`src/rtl/wb_spi_pkg.sv`:
```
`default_nettype none
// ============================================================================
// Module      : wb_spi_pkg
// Description : Shared register map, CTRL/STATUS bit positions and bus FSM
//               state encodings for the Wishbone SPI register block.
// Revision    : 1.0 - initial release
// ============================================================================
package wb_spi_pkg;

    localparam logic [2:0] c_ADR_CTRL    = 3'h0;
    localparam logic [2:0] c_ADR_STATUS  = 3'h1;
    localparam logic [2:0] c_ADR_TXDATA  = 3'h2;
    localparam logic [2:0] c_ADR_RXDATA  = 3'h3;
    localparam logic [2:0] c_ADR_SCRATCH = 3'h4;

    localparam int c_CTRL_EN       = 0;
    localparam int c_CTRL_TX_FLUSH = 1;
    localparam int c_CTRL_RX_FLUSH = 2;

    localparam int c_STAT_TX_FULL  = 0;
    localparam int c_STAT_TX_EMPTY = 1;
    localparam int c_STAT_RX_FULL  = 2;
    localparam int c_STAT_RX_EMPTY = 3;
    localparam int c_STAT_RX_OVF   = 4;
    localparam int c_STAT_TX_OVF   = 5;

    localparam logic [1:0] c_ST_IDLE = 2'd0;
    localparam logic [1:0] c_ST_WAIT = 2'd1;
    localparam logic [1:0] c_ST_ACK  = 2'd2;

endpackage
`default_nettype wire

```
`src/rtl/sync_fifo.sv`:
```
`default_nettype none
// ============================================================================
// Module      : sync_fifo
// Description : Single-clock FIFO with flush; flush beats push and pop.
// Revision    : 1.0 - initial release
// ============================================================================
module sync_fifo #(
    parameter int WIDTH = 8,
    parameter int DEPTH = 4
) (
    input  logic                         clk,
    input  logic                         rst,
    input  logic                         i_flush,
    input  logic                         i_push,
    input  logic                         i_pop,
    input  logic [WIDTH-1:0]             i_data,
    output logic [WIDTH-1:0]             o_data,
    output logic                         full,
    output logic                         empty,
    output logic [$clog2(DEPTH+1)-1:0]   count
);

    localparam int c_PTR_W = $clog2(DEPTH);
    localparam int c_CNT_W = $clog2(DEPTH + 1);

    logic [WIDTH-1:0]   r_mem [DEPTH];
    logic [c_PTR_W-1:0] r_wr_ptr;
    logic [c_PTR_W-1:0] r_rd_ptr;
    logic [c_CNT_W-1:0] r_count;
    logic               w_do_push;
    logic               w_do_pop;

    // A full FIFO refuses a push even when a pop frees a slot on the same edge.
    assign w_do_push = i_push && !full  && !i_flush;
    assign w_do_pop  = i_pop  && !empty && !i_flush;

    assign full   = (r_count == c_CNT_W'(DEPTH));
    assign empty  = (r_count == '0);
    assign count  = r_count;
    assign o_data = r_mem[r_rd_ptr];

    always_ff @(posedge clk) begin
        if (w_do_push) begin
            r_mem[r_wr_ptr] <= i_data;
        end
    end

    always_ff @(posedge clk or posedge rst) begin
        if (rst) begin
            r_wr_ptr <= '0;
            r_rd_ptr <= '0;
            r_count  <= '0;
        end else if (i_flush) begin
            r_wr_ptr <= '0;
            r_rd_ptr <= '0;
            r_count  <= '0;
        end else begin
            if (w_do_push) begin
                r_wr_ptr <= r_wr_ptr + c_PTR_W'(1);
            end
            if (w_do_pop) begin
                r_rd_ptr <= r_rd_ptr + c_PTR_W'(1);
            end
            if (w_do_push && !w_do_pop) begin
                r_count <= r_count + c_CNT_W'(1);
            end else if (!w_do_push && w_do_pop) begin
                r_count <= r_count - c_CNT_W'(1);
            end
        end
    end

endmodule
`default_nettype wire

```
`src/rtl/wb_spi_regs.sv`:
```
`default_nettype none
// ============================================================================
// Module      : wb_spi_regs
// Description : Wishbone register block with TX/RX FIFOs for an SPI core.
// Revision    : 1.0 - initial release
// ============================================================================
module wb_spi_regs #(
    parameter int DATA_WIDTH  = 8,
    parameter int ADR_WIDTH   = 32,
    parameter int FIFO_DEPTH  = 4,
    parameter int WAIT_STATES = 1
) (
    input  logic                  clk,
    input  logic                  rst,
    input  logic [ADR_WIDTH-1:0]  adr_i,
    input  logic [DATA_WIDTH-1:0] dat_i,
    output logic [DATA_WIDTH-1:0] dat_o,
    input  logic                  cyc_i,
    input  logic                  stb_i,
    input  logic                  we_i,
    output logic                  ack_o,
    output logic [DATA_WIDTH-1:0] tx_data,
    output logic                  tx_valid,
    input  logic                  tx_ready,
    input  logic [DATA_WIDTH-1:0] rx_data,
    input  logic                  rx_valid
);

    import wb_spi_pkg::*;

    localparam int         c_CNT_W     = $clog2(FIFO_DEPTH + 1);
    localparam logic [3:0] c_WAIT_LAST = 4'(WAIT_STATES - 1);

    logic [1:0]            r_state;
    logic [1:0]            w_state_next;
    logic [3:0]            r_wait_cnt;
    logic                  r_ack;
    logic                  w_ack_next;
    logic                  w_enter_ack;
    logic [DATA_WIDTH-1:0] r_dat;
    logic                  r_en;
    logic [DATA_WIDTH-1:0] r_scratch;
    logic                  r_rx_ovf;
    logic                  r_tx_ovf;

    logic                  w_adr_ok;
    logic [2:0]            w_sel;
    logic                  w_wr;
    logic                  w_rd;
    logic [DATA_WIDTH-1:0] w_rd_data;

    logic                  w_tx_push, w_tx_pop, w_tx_flush, w_tx_full, w_tx_empty;
    logic                  w_rx_pop, w_rx_flush, w_rx_full, w_rx_empty;
    logic [DATA_WIDTH-1:0] w_rx_head;
    logic [c_CNT_W-1:0]    w_tx_count;
    logic [c_CNT_W-1:0]    w_rx_count;
    logic                  w_unused;

    assign w_unused = &{1'b0, cyc_i, w_tx_count, w_rx_count};

    // ---------------- bus FSM ----------------
    always_ff @(posedge clk or posedge rst) begin
        if (rst) begin
            r_state    <= c_ST_IDLE;
            r_wait_cnt <= '0;
            r_ack      <= 1'b0;
        end else begin
            r_state    <= w_state_next;
            r_ack      <= w_ack_next;
            r_wait_cnt <= (r_state == c_ST_WAIT) ? r_wait_cnt + 4'd1 : 4'd0;
        end
    end

    always_comb begin
        w_state_next = r_state;
        case (r_state)
            c_ST_IDLE: if (stb_i) w_state_next = (WAIT_STATES > 0) ? c_ST_WAIT : c_ST_ACK;
            c_ST_WAIT: if (r_wait_cnt == c_WAIT_LAST) w_state_next = c_ST_ACK;
            c_ST_ACK:  w_state_next = c_ST_IDLE;
            default:   w_state_next = c_ST_IDLE;
        endcase
    end

    always_comb begin
        w_ack_next  = (w_state_next == c_ST_ACK);
        w_enter_ack = w_ack_next && (r_state != c_ST_ACK);
    end

    assign ack_o = r_ack;
    assign dat_o = r_dat;

    // ---------------- address decode ----------------
    // Any address bit above [2:0] turns the access into an acked no-op.
    assign w_adr_ok   = ((adr_i >> 3) == '0);
    assign w_sel      = adr_i[2:0];
    assign w_wr       = w_enter_ack && we_i  && w_adr_ok;
    assign w_rd       = w_enter_ack && !we_i && w_adr_ok;

    assign w_tx_push  = w_wr && (w_sel == c_ADR_TXDATA);
    assign w_tx_flush = w_wr && (w_sel == c_ADR_CTRL) && dat_i[c_CTRL_TX_FLUSH];
    assign w_rx_flush = w_wr && (w_sel == c_ADR_CTRL) && dat_i[c_CTRL_RX_FLUSH];
    assign w_rx_pop   = w_rd && (w_sel == c_ADR_RXDATA);
    assign tx_valid   = r_en && !w_tx_empty;
    assign w_tx_pop   = tx_valid && tx_ready;

    always_comb begin
        w_rd_data = '0;
        if (w_adr_ok) begin
            case (w_sel)
                c_ADR_CTRL:    w_rd_data[c_CTRL_EN] = r_en;
                c_ADR_STATUS: begin
                    w_rd_data[c_STAT_TX_FULL]  = w_tx_full;
                    w_rd_data[c_STAT_TX_EMPTY] = w_tx_empty;
                    w_rd_data[c_STAT_RX_FULL]  = w_rx_full;
                    w_rd_data[c_STAT_RX_EMPTY] = w_rx_empty;
                    w_rd_data[c_STAT_RX_OVF]   = r_rx_ovf;
                    w_rd_data[c_STAT_TX_OVF]   = r_tx_ovf;
                end
                c_ADR_RXDATA:  w_rd_data = w_rx_empty ? '0 : w_rx_head;
                c_ADR_SCRATCH: w_rd_data = r_scratch;
                default:       w_rd_data = '0;
            endcase
        end
    end

    // ---------------- registers ----------------
    always_ff @(posedge clk or posedge rst) begin
        if (rst) begin
            r_dat     <= '0;
            r_en      <= 1'b0;
            r_scratch <= '0;
            r_rx_ovf  <= 1'b0;
            r_tx_ovf  <= 1'b0;
        end else begin
            if (w_enter_ack) begin
                r_dat <= we_i ? '0 : w_rd_data;
            end
            if (w_wr && (w_sel == c_ADR_CTRL)) begin
                r_en <= dat_i[c_CTRL_EN];
            end
            if (w_wr && (w_sel == c_ADR_SCRATCH)) begin
                r_scratch <= dat_i;
            end
            // A fresh overflow outranks a same-cycle clear so no event is lost.
            if (w_wr && (w_sel == c_ADR_STATUS) && dat_i[c_STAT_RX_OVF]) begin
                r_rx_ovf <= 1'b0;
            end
            if (rx_valid && w_rx_full) begin
                r_rx_ovf <= 1'b1;
            end
            if (w_wr && (w_sel == c_ADR_STATUS) && dat_i[c_STAT_TX_OVF]) begin
                r_tx_ovf <= 1'b0;
            end
            if (w_tx_push && w_tx_full) begin
                r_tx_ovf <= 1'b1;
            end
        end
    end

    sync_fifo #(.WIDTH(DATA_WIDTH), .DEPTH(FIFO_DEPTH)) u_tx_fifo (
        .clk     (clk),
        .rst     (rst),
        .i_flush (w_tx_flush),
        .i_push  (w_tx_push),
        .i_pop   (w_tx_pop),
        .i_data  (dat_i),
        .o_data  (tx_data),
        .full    (w_tx_full),
        .empty   (w_tx_empty),
        .count   (w_tx_count)
    );

    sync_fifo #(.WIDTH(DATA_WIDTH), .DEPTH(FIFO_DEPTH)) u_rx_fifo (
        .clk     (clk),
        .rst     (rst),
        .i_flush (w_rx_flush),
        .i_push  (rx_valid),
        .i_pop   (w_rx_pop),
        .i_data  (rx_data),
        .o_data  (w_rx_head),
        .full    (w_rx_full),
        .empty   (w_rx_empty),
        .count   (w_rx_count)
    );

endmodule
`default_nettype wire

```
`config.mk`:
```
export PLATFORM = ihp-sg13g2
export DESIGN_NAME = wb_spi_regs
export DESIGN_NICKNAME = d
export VERILOG_FILES = /design/src/rtl/wb_spi_pkg.sv /design/src/rtl/sync_fifo.sv /design/src/rtl/wb_spi_regs.sv
export SDC_FILE = /design/constraint.sdc
export NUM_CORES = 1
export LEC_CHECK = 0
export ABC_AREA = 1
export BUFFER_PORTS_ARGS = -buffer_cell sg13g2_buf_2
export CORE_UTILIZATION = 50
export CTS_CLUSTER_SIZE = 6
export DETAILED_ROUTE_END_ITERATION = 10
export GPL_TIMING_DRIVEN = 0
export HOLD_SLACK_MARGIN = 0.06
export PLACE_DENSITY_LB_ADDON = 0.08
export SETUP_SLACK_MARGIN = 0.1
export SLEW_MARGIN = 20
export SYNTH_ARGS = -nofsm -noshare
export SYNTH_HDL_FRONTEND = slang
export SYNTH_SLANG_ARGS = --single-unit
```
`constraint.sdc`:
```
create_clock -name clk -period 2.58 [get_ports clk]
set_input_delay 0.387 -clock clk [delete_from_list [all_inputs] [get_ports clk]]
set_output_delay 0.387 -clock clk [all_outputs]
set_load 0.02 [all_outputs]
```
==> summary.txt, run 1 <==
Run status -> complete, but fails checks
Failing checks -> max-fanout violations
Core Area -> 17,900 um2
Cells after synthesis -> 604
DRT Wirelength -> 18.4 mm
Commonest cells after routing, fill and taps aside -> 135 x nand2_1, 103 x o21ai_1, 103 x dfrbpq_1
Vias/cell -> 5.63
Max IR drop VDD -> 8050 uV
Critical Path End Type -> output port
Layout area overhead -> 18.7%
CP startpoint kind -> flop
Well tap count -> 0
Max-slew violations -> 0
Worst path slowest cell -> inv_1
Ratio of final minimum period to clock period -> 80.5%
Distinct cell type count of the synthesized netlist -> 27
# diodes -> 0
Worst path max stage delay -> 0.22 ns
Root Driver -> buf_4
Drt first-iter violations -> 198
Relative slew slack -> 80.4%
Least-Margin Pin Slew -> 0.491 ns
Gpl congestion -> 0.467
Leakage -> 0.483 uW
Postcts setup bufs -> 0
WL Metal2 -> 9.29 mm
Fin crit period -> 2.08 ns
Die width -> 171 um
First-pass GRT wire length -> 29.4 mm
Total global routing overflow -> 0
Peak Freq -> 482 MHz
Worst path most repeated cell -> buf_1
Vias in the first global route -> 4,614
Die H -> 171 um
# Max-Cap Violations -> 0
PostCTS Resize Cnt -> 0
Routed len/inst -> 23.3 um
Total track usage -> 8.78%
Hold_buf cts -> 0
Clock Sink Count -> 103
DR DRC count -> 0
CTS max path bufs -> 2
Clock skew -> 0.00422 ns
Finished layout cell area -> 10,900 um2
CTS tree -> built
CP cell instances -> buf_1 -> buf_1 -> inv_1 -> buf_1 -> buf_1 -> nand2_1 -> a22oi_1 -> buf_2
Final Hold Viols -> 0
Crit Path Class -> reg -> out
Synth area leaders -> dfrbpq_1 55%, nand2_1 11%, o21ai_1 10%, a21oi_1 4.2%, inv_1 3.5%
TritonCTS buffer count -> 17
Synth warnings -> 1
Final setup violating endpoints -> 0
Mean area per synthesized cell -> 15.2 um2
PortBufs -> 71
DRT Pass-1 Iters -> 4
Placed Area -> 10,500 um2
Post-route ant nets -> 0
Sequential element share of the synthesized area -> 54.8%
Final #Nets -> 837
Die Footprint -> 29,100 um2
Flops & latches, synth -> 103
Data required, critical path -> 2.19 ns
CTS H-tree depth -> 4
Final TNS setup -> 0 ns
Multi-input combinational cell area -> 3470 um2
Reg area -> 5050 um2
Initial antenna violation count -> 0
Share of cells above drive strength 1 -> 15.8%
DR WL Metal4 -> 495 um
Worst hold path class -> in -> reg
Commonest non-fill, non-tap cell in the layout -> nand2_1
Initial Utilization -> 51.4%
Power Density -> 381 nW/um2
Max FO, Critical Path -> 8
RSZ-0062 raised after global routing -> false
Routed vias -> 4,446
Clock transition at the registers of the reported paths -> 0.04 ns
Largest net degree at the start of global routing -> 17
Cell area after synthesis -> 9210 um2
Fill cell count -> 986
Clk Latency, worst-skew pair -> 0.34 ns
Yosys top cell area share -> 54.8%
Row count -> 35
Detailed placement HPWL -> 14.2 mm
Critical path arrival -> 1.69 ns
Max-fanout violation count -> 1
WL Metal3 -> 8.59 mm
# IOs -> 73
Yosys top cell by area -> dfrbpq_1
## area by class of cell
class,instances,area share [%]
Sequential cell,103,46.1
Multi-Input combinational cell,405,31.8
Timing Repair Buffer,96,7.55
Tie cell,64,4.25
Clock buffer,17,3.58
Inverter,64,3.27
Buffer,31,2.99
Clock inverter,9,0.448
## report_power, final
part | total (uW) | switching, uW | internal (uW)
registers | 2680 | 94.4 | 2580
logic | 622 | 382 | 240
clock network | 868 | 389 | 479
total | 4170 | 865 | 3300
## critical path, delay by kind of cell, from the launching register on
kind                   cells  cell delay (ns)
AO/OA/AOI/OAI              1             0.12
buffers and inverters      6             0.95
flip-flops                 1             0.17
AND/OR/NAND/NOR            1             0.12
## sequential cells by signal, summed over array words and instances, names as in the netlist, 3 cells and up
| name | flops |
|---|---|
| u_rx_fifo.r_mem | 32 |
| u_tx_fifo.r_mem | 32 |
| dat_o | 8 |
| r_scratch | 8 |
| r_wait_cnt | 4 |
| u_rx_fifo.count | 3 |
| u_tx_fifo.count | 3 |
## worst paths after layout
kind	slack (ns)	cells after the start	end	start
worst min register to register	0.29	2	u_rx_fifo.r_mem[0][3]	u_rx_fifo.r_mem[0][3]
worst max register to register	0.79	13	u_rx_fifo.r_mem[1][6]	r_wait_cnt[2]
worst min-delay path	0.22	3	u_rx_fifo.r_mem[2][3]	rx_data[3]
worst max-delay path	0.50	8	tx_data[2]	u_tx_fifo.r_rd_ptr[0]
min in group asynchronous	0.57	4	u_tx_fifo.r_rd_ptr[1]	rst
max in group asynchronous	1.61	5	u_rx_fifo.r_wr_ptr[0]	rst
## cells in the mapped netlist, drive strengths merged
cell type / count
dfrbpq: 103
nor2b: 7
tiehi: 1
nor3: 18
nand4: 3
a22oi: 9
nor2: 37
o21ai: 103
nand2b: 12
nand2: 141
inv: 64
and2: 1
a221oi: 3
a21oi: 43
nand3: 23
buf: 31
nor4: 1
and3: 1
xnor2: 3
## metrics by stage
stage	power, uW	std cells	setup slack [ns]	utilization, %	hold WS (ns)
after global routing	4340	789	0.358	61.1	0.193
after floorplan	3100	667	1.11	-	0.257
final	4170	789	0.504	61.1	0.220
after detailed placement	3320	763	0.554	58.6	0.281
after global placement	3270	738	0.785	57.6	0.270
after CTS	4180	789	0.517	61.1	0.208
## logic make-up after synthesis
| group | count (synthesis) | synth area share, % |
|---|---|---|
| buffers and inverters | 95 | 7.43 |
| AO/OA/AOI/OAI | 158 | 15.9 |
| flip-flops | 103 | 54.8 |
| AND/OR/NAND/NOR | 244 | 21.3 |
| XOR/XNOR | 3 | 0.473 |
| other | 1 | 0.0788 |
## routing by layer
layer | global-route usage (%) | share of wire [%] | vias up
Metal1 | - | - | 2355
Metal2 | 20.9 | 51 | 2004
Metal3 | 14.7 | 47 | 87
Metal4 | 0.0938 | 2.7 | 0
Metal5 | 0 | 0 | -
No activity file was read; power rests on OpenSTA's default activity.
==> inputs of run 2 (changes only) <==
--- a/config.mk
+++ b/config.mk
@@ -5,7 +5,7 @@
 export SDC_FILE = /design/constraint.sdc
 export NUM_CORES = 1
 export LEC_CHECK = 0
-export ABC_AREA = 1
+export ABC_AREA = 0
 export BUFFER_PORTS_ARGS = -buffer_cell sg13g2_buf_2
 export CORE_UTILIZATION = 50
 export CTS_CLUSTER_SIZE = 6
==> constraint.sdc (replaced) <==
create_clock -name clk -period 2 [get_ports clk]
set_input_delay 0.3 -clock clk [delete_from_list [all_inputs] [get_ports clk]]
set_output_delay 0.3 -clock clk [all_outputs]
set_load 0.02 [all_outputs]
==> summary.txt, run 2 <==
Run status -> complete, but fails checks
Failing checks -> max-fanout violations
Critical path arrival -> 1.45 ns (-0.24 ns)
Sequential element share of the synthesized area -> 55.9% (+1.1 points)
DR DRC count -> 0 (unchanged)
Peak Freq -> 571 MHz
Drt first-iter violations -> 152 (-23%)
Synth cell count leaders -> 103 x dfrbpq_1, 76 x mux2_1, 29 x nor2_1
CP Depth -> 4 (-4)
Power Density -> 510 nW/um2 (+34%)
Cell area after synthesis -> 9030 um2 (-1.9%)
Primary FF master, synth -> dfrbpq_1
Synth warnings -> 1 (unchanged)
Yosys top cell by area -> dfrbpq_1
Crit Path Class -> reg -> out
Well tap count -> 0 (unchanged)
Post-Route Utilization -> 60.3% (-0.76 points)
Worst path most repeated cell -> buf_1
CP cell instances -> buf_1 -> buf_1 -> mux4_1 -> buf_2
Gpl congestion -> 0.464 (-0.73%)
Distinct cell type count of the synthesized netlist -> 36 (+33%)
RSZ-0062 raised after global routing -> false
Ratio of final minimum period to clock period -> 87.5%
Clock Sink Count -> 103 (unchanged)
Worst Path Buf+Inv -> 3 (-3)
Largest regs -> u_rx_fifo.r_mem: 32 flops, u_tx_fifo.r_mem: 32 flops
Clock skew -> 0.00400 ns (-0.000217 ns)
Worst path max stage delay -> 0.36 ns (+0.14 ns)
DRT Pass-1 Iters -> 4 (unchanged)
Hold Path Cell Cnt -> 2 (-1)
Routed vias -> 3,331 (-25%)
Vias/cell -> 5.92 (+5.0%)
# diodes -> 0 (unchanged)
PortBufs -> 69 (-2.8%)
Final setup violating endpoints -> 0 (unchanged)
# Max-Cap Violations -> 0 (unchanged)
Delay-heaviest family, CP -> buffers and inverters
Reg2reg path depth -> 11 (-2)
Final Hold Viols -> 0 (unchanged)
Synth area leaders -> dfrbpq_1 56%, mux2_1 15%, mux4_1 6.7%, nor2_1 2.3%, nor4_2 2.2%
Max FO, Critical Path -> 8 (unchanged)
Worst hold path class -> in -> reg
WL Metal2 -> 9.11 mm (-2.0%)
Initial antenna violation count -> 0 (unchanged)
Yosys top cell area share -> 55.9% (+1.1 points)
Layout area overhead -> 18.3%
Final TNS setup -> 0 ns (unchanged)
DRT Wirelength -> 15.7 mm (-14%)
Leakage -> 0.505 uW (+4.7%)
Commonest non-fill, non-tap cell in the layout -> dfrbpq_1
Row count -> 35 (unchanged)
Placed Cells -> 536 (-30%)
TritonCTS buffer count -> 17 (unchanged)
Root Driver -> buf_4
Share of cells above drive strength 1 -> 20.8% (+4.9 points)
Die H -> 169 um (-0.77%)
Die width -> 169 um (-0.77%)
Data required, critical path -> 1.70 ns (-0.49 ns)
Commonest cells after routing, fill and taps aside -> 103 x dfrbpq_1, 77 x buf_2, 76 x mux2_1
Hold_buf cts -> 0 (unchanged)
Largest net degree at the start of global routing -> 17 (unchanged)
Max IR drop VDD -> 5160 uV (-36%)
Die Footprint -> 28,700 um2 (-1.5%)
Flops & latches, synth -> 103 (unchanged)
Max-fanout violation count -> 1 (unchanged)
First-pass GRT wire length -> 24.4 mm (-17%)
Vias in the first global route -> 3,519 (-24%)
Critical Path End Type -> output port
Clock transition at the registers of the reported paths -> 0.04 ns (about the same)
Max-slew violations -> 0 (unchanged)
Total track usage -> 7.72% (-1.1 points)
Mean area per synthesized cell -> 23.3 um2 (+53%)
Core Area -> 17,700 um2 (-1.1%)
Routed len/inst -> 28.0 um (+20%)
DR WL Metal4 -> 458 um (-7.5%)
Initial Utilization -> 51.0% (-0.45 points)
Final Non-Filler Cells -> 563 (-29%)
CTS tree -> built
Post-route ant nets -> 0 (unchanged)
WL Metal3 -> 6.17 mm (-28%)
CP startpoint kind -> flop
Top-count cell post-synth -> dfrbpq_1
Clk Latency, worst-skew pair -> 0.34 ns (about the same)
Fin crit period -> 1.75 ns
CTS H-tree depth -> 4 (unchanged)
Final #Nets -> 611 (-27%)
Least-Margin Pin Slew -> 0.389 ns (-0.103 ns)
Finished layout cell area -> 10,700 um2 (-2.3%)
Worst path slowest cell -> buf_1
# IOs -> 73 (unchanged)
Total global routing overflow -> 0 (unchanged)
CTS max path bufs -> 2 (unchanged)
Cells after synthesis -> 388 (-36%)
Relative slew slack -> 84.5% (+4.1 points)
Placed Area -> 10,200 um2 (-2.5%)
Detailed placement HPWL -> 12.3 mm (-13%)
Design Power -> 5440 uW (+31%)
run 2: changes by cell type after synthesis, sizes merged, moves of 8 or more:
cell	before	now
buf	31	23
mux4	0	16
mux2	0	76
nand2	141	20
o21ai	103	12
a21oi	43	10
nor4	1	12
inv	64	11
nand2b	12	1
nand3	23	13
nor3	18	6
run 2: area by class of cell:
class / instances / area [um2]
fillers: 875 / 7030
flip-flops and latches: 103 / 5050
multi-input cells: 250 / 3640
repair buffers: 86 / 753
tie cells: 64 / 464
clock buffers: 17 / 392
plain buffers: 23 / 281
inverters: 11 / 59.9
clock inverters: 9 / 49.0
run 2: through the flow:
step	worst slack [ns]	hold WS (ns)
2_1_floorplan	0.483	0.279
3_3_place_gp	0.280	0.261
3_5_place_dp	-0.0987	0.271
4_1_cts	0.148	0.158
5_1_grt	0.131	0.135
6_report	0.250	0.173
run 2: path summary, 6_finish.rpt:
path	start	to	slack (ns)
worst max-delay path	u_tx_fifo.r_rd_ptr[0]	tx_data[5]	0.25
worst min-delay path	rx_data[6]	u_rx_fifo.r_mem[3][6]	0.17
worst max register to register	r_wait_cnt[0]	u_rx_fifo.r_mem[1][4]	0.30
worst min register to register	ack_o	r_state[0]	0.28
max in group asynchronous	rst	r_wait_cnt[3]	1.11
min in group asynchronous	rst	u_rx_fifo.count[2]	0.35
run 2: routing by layer:
| metal | share of wire (%) | track usage, % | vias up |
|---|---|---|---|
| Metal1 | - | - | 1778 |
| Metal5 | 0 | 0 | - |
| Metal2 | 58 | 21.2 | 1500 |
| Metal3 | 39 | 10.8 | 53 |
| Metal4 | 2.9 | 0.143 | 0 |
run 2: cells by family (layout without fill, tap and decap cells):
group,Yosys count,after routing,synth area share [%]
mux,92,92,22.0
compound gates,32,32,3.43
buf+inv,34,146,3.78
flops,103,103,55.9
xor+xnor,15,15,2.41
other cells,1,64,0.0804
simple gates,111,111,12.4
run 2: power by group:
group / total, uW / switching [uW] / internal (uW)
registers: 3520 / 164 / 3350
clock network: 1120 / 501 / 618
logic: 807 / 332 / 476
total: 5440 / 997 / 4450
run 2: what timing repair did:
action / 4_1_cts / 5_1_grt
gates resized for setup: 0 / 2
pin swaps: 1 / 0
setup buffers: 1 / 0
endpoints found under the setup margin: 2 / 8
hold endpoints to repair: 0 / 0
==> inputs of run 3 (changes only) <==
--- a/config.mk
+++ b/config.mk
@@ -12,7 +12,7 @@
 export DETAILED_ROUTE_END_ITERATION = 10
 export GPL_TIMING_DRIVEN = 0
 export HOLD_SLACK_MARGIN = 0.06
-export PLACE_DENSITY_LB_ADDON = 0.08
+export PLACE_DENSITY = 0.73
 export SETUP_SLACK_MARGIN = 0.1
 export SLEW_MARGIN = 20
 export SYNTH_ARGS = -nofsm -noshare
==> summary.txt, run 3 (synthesized netlist as in run 2, its figures left out) <==
Total global routing overflow -> 0 (unchanged)
Routed len/inst -> 28.0 um (+0.32%)
Failing checks -> max-fanout violations
Power Density -> 510 nW/um2 (about the same)
Detailed placement HPWL -> 12.3 mm (about the same)
Root Driver -> buf_4
Post-route ant nets -> 0 (unchanged)
CP startpoint kind -> flop
Ratio of final minimum period to clock period -> 89.1% (+1.6 points)
Max IR drop VDD -> 7790 uV (+51%)
Reg area -> 5050 um2 (unchanged)
Die width -> 169 um (unchanged)
Clock transition at the registers of the reported paths -> 0.04 ns (about the same)
Die Footprint -> 28,700 um2 (unchanged)
Worst Path Buf+Inv -> 3 (unchanged)
Max-fanout violation count -> 1 (unchanged)
Final #Nets -> 612 (+0.16%)
# IOs -> 73 (unchanged)
Critical Path End Type -> output port
Worst path max stage delay -> 0.38 ns (+0.02 ns)
Share of cells above drive strength 1 -> 20.7% (-0.037 points)
Largest regs -> u_rx_fifo.r_mem: 32 flops, u_tx_fifo.r_mem: 32 flops
Critical path arrival -> 1.48 ns (+0.03 ns)
CTS max path bufs -> 2 (unchanged)
Layout area overhead -> 18.4% (about the same)
Multi-input combinational cell area -> 3640 um2 (unchanged)
PortBufs -> 69 (unchanged)
Fill cell count -> 905 (+3.4%)
CP cell instances -> buf_1 -> buf_1 -> mux4_1 -> buf_2
CTS H-tree depth -> 4 (unchanged)
# Max-Cap Violations -> 0 (unchanged)
Clock Sink Count -> 103 (unchanged)
DRT Pass-1 Iters -> 4 (unchanged)
Core Area -> 17,700 um2 (unchanged)
Hold_buf cts -> 0 (unchanged)
Gpl congestion -> 0.455 (-1.9%)
Metal2 GRT Util -> 21.4% (+0.22 points)
Delay-heaviest family, CP -> buffers and inverters
Well tap count -> 0 (unchanged)
Routed vias -> 3,321 (-0.30%)
Die H -> 169 um (unchanged)
Max FO, Critical Path -> 8 (unchanged)
Worst path most repeated cell -> buf_1
Data required, critical path -> 1.70 ns (about the same)
Design Power -> 5450 uW (about the same)
Fin crit period -> 1.78 ns (+0.0320 ns)
Final setup violating endpoints -> 0 (unchanged)
Peak Freq -> 561 MHz (-1.8%)
Routing usage on Metal3 -> 10.6% (-0.15 points)
Vias in the first global route -> 3,527 (+0.23%)
Least-Margin Pin Slew -> 0.403 ns (+0.0143 ns)
Final TNS setup -> 0 ns (unchanged)
Most Crowded Layer GR -> Metal2
Clock skew -> 0.00890 ns (+0.00491 ns)
CTS tree -> built
Commonest cells after routing, fill and taps aside -> 103 x dfrbpq_1, 77 x buf_2, 76 x mux2_1
First-pass GRT wire length -> 24.7 mm (+1.1%)
Largest net degree at the start of global routing -> 17 (unchanged)
RSZ-0062 raised after global routing -> false
Initial Utilization -> 51.0% (unchanged)
Relative slew slack -> 83.9% (-0.57 points)
Worst path slowest cell -> buf_1
Total track usage -> 7.76% (+0.035 points)
Initial antenna violation count -> 0 (unchanged)
Row count -> 35 (unchanged)
Leakage -> 0.498 uW (-1.5%)
Crit Path Class -> reg -> out
TritonCTS buffer count -> 17 (unchanged)
Worst hold path class -> in -> reg
DR DRC count -> 0 (unchanged)
Vias/cell -> 5.89 (-0.48%)
# diodes -> 0 (unchanged)
Max-slew violations -> 0 (unchanged)
Commonest non-fill, non-tap cell in the layout -> dfrbpq_1
Clk Latency, worst-skew pair -> 0.34 ns (about the same)
DRT Wirelength -> 15.8 mm (+0.50%)
Run status -> complete, but fails checks
Metal4 global-route usage -> 0.271% (+0.13 points)
Final Hold Viols -> 0 (unchanged)
Drt first-iter violations -> 134 (-12%)
-- run 3: cell types whose count changed in the layout (fill, tap and decap cells not counted) --
cell   change
buf_1      +1
-- run 3: report_power, final --
group / total, uW / switching [uW] / internal [uW]
combinational: 810 / 331 / 479
sequential: 3520 / 165 / 3350
clock: 1120 / 501 / 618
-- run 3: per-stage QoR --
step	utilization, %	setup WS [ns]	hold WS, ns	std cells	area, um2
floorplan	-	0.483	0.279	451	9490
global placement	57.1	0.295	0.260	520	10100
detailed placement	57.7	-0.0940	0.274	536	10200
CTS	60.2	0.156	0.153	562	10700
global route	60.3	0.115	0.132	564	10700
finish	60.3	0.218	0.170	564	10700
-- run 3: worst paths after layout --
path	startpoint	end	slack (ns)	cells after the start
hold / removal	rx_data[6]	u_rx_fifo.r_mem[3][6]	0.17	2
setup / recovery	u_tx_fifo.r_rd_ptr[0]	tx_data[4]	0.22	4
setup reg to reg	r_wait_cnt[0]	u_rx_fifo.r_mem[0][3]	0.30	11
max in group asynchronous	rst	r_wait_cnt[1]	1.12	5
min in group asynchronous	rst	u_rx_fifo.r_wr_ptr[1]	0.32	3
hold reg to reg	ack_o	r_state[0]	0.28	1
-- run 3: area by class of cell --
class                      count  share of cell area, %
sequential                   103                   47.2
buffer                        23                   2.63
clock buffer                  17                   3.67
inverter                      11                  0.560
clock inverter                 9                  0.458
timing repair buffer          87                   7.11
multi-input combinational    250                   34.0
tie                           64                   4.34
-- run 3: metal layers --
metal | vias to the layer above | wire [um]
Metal5 | - | 0
Metal4 | 0 | 316
Metal3 | 41 | 5790
Metal2 | 1501 | 9710
Metal1 | 1779 | -
-- run 3: timing repair --
| item | 4_1_cts | 5_1_grt |
|---|---|---|
| pin swaps | 1 | 1 |
| hold endpoints to repair | 0 | 0 |
| resized for setup | 1 | 1 |
| setup buffers | 0 | 2 |
| endpoints found under the setup margin | 3 | 8 |
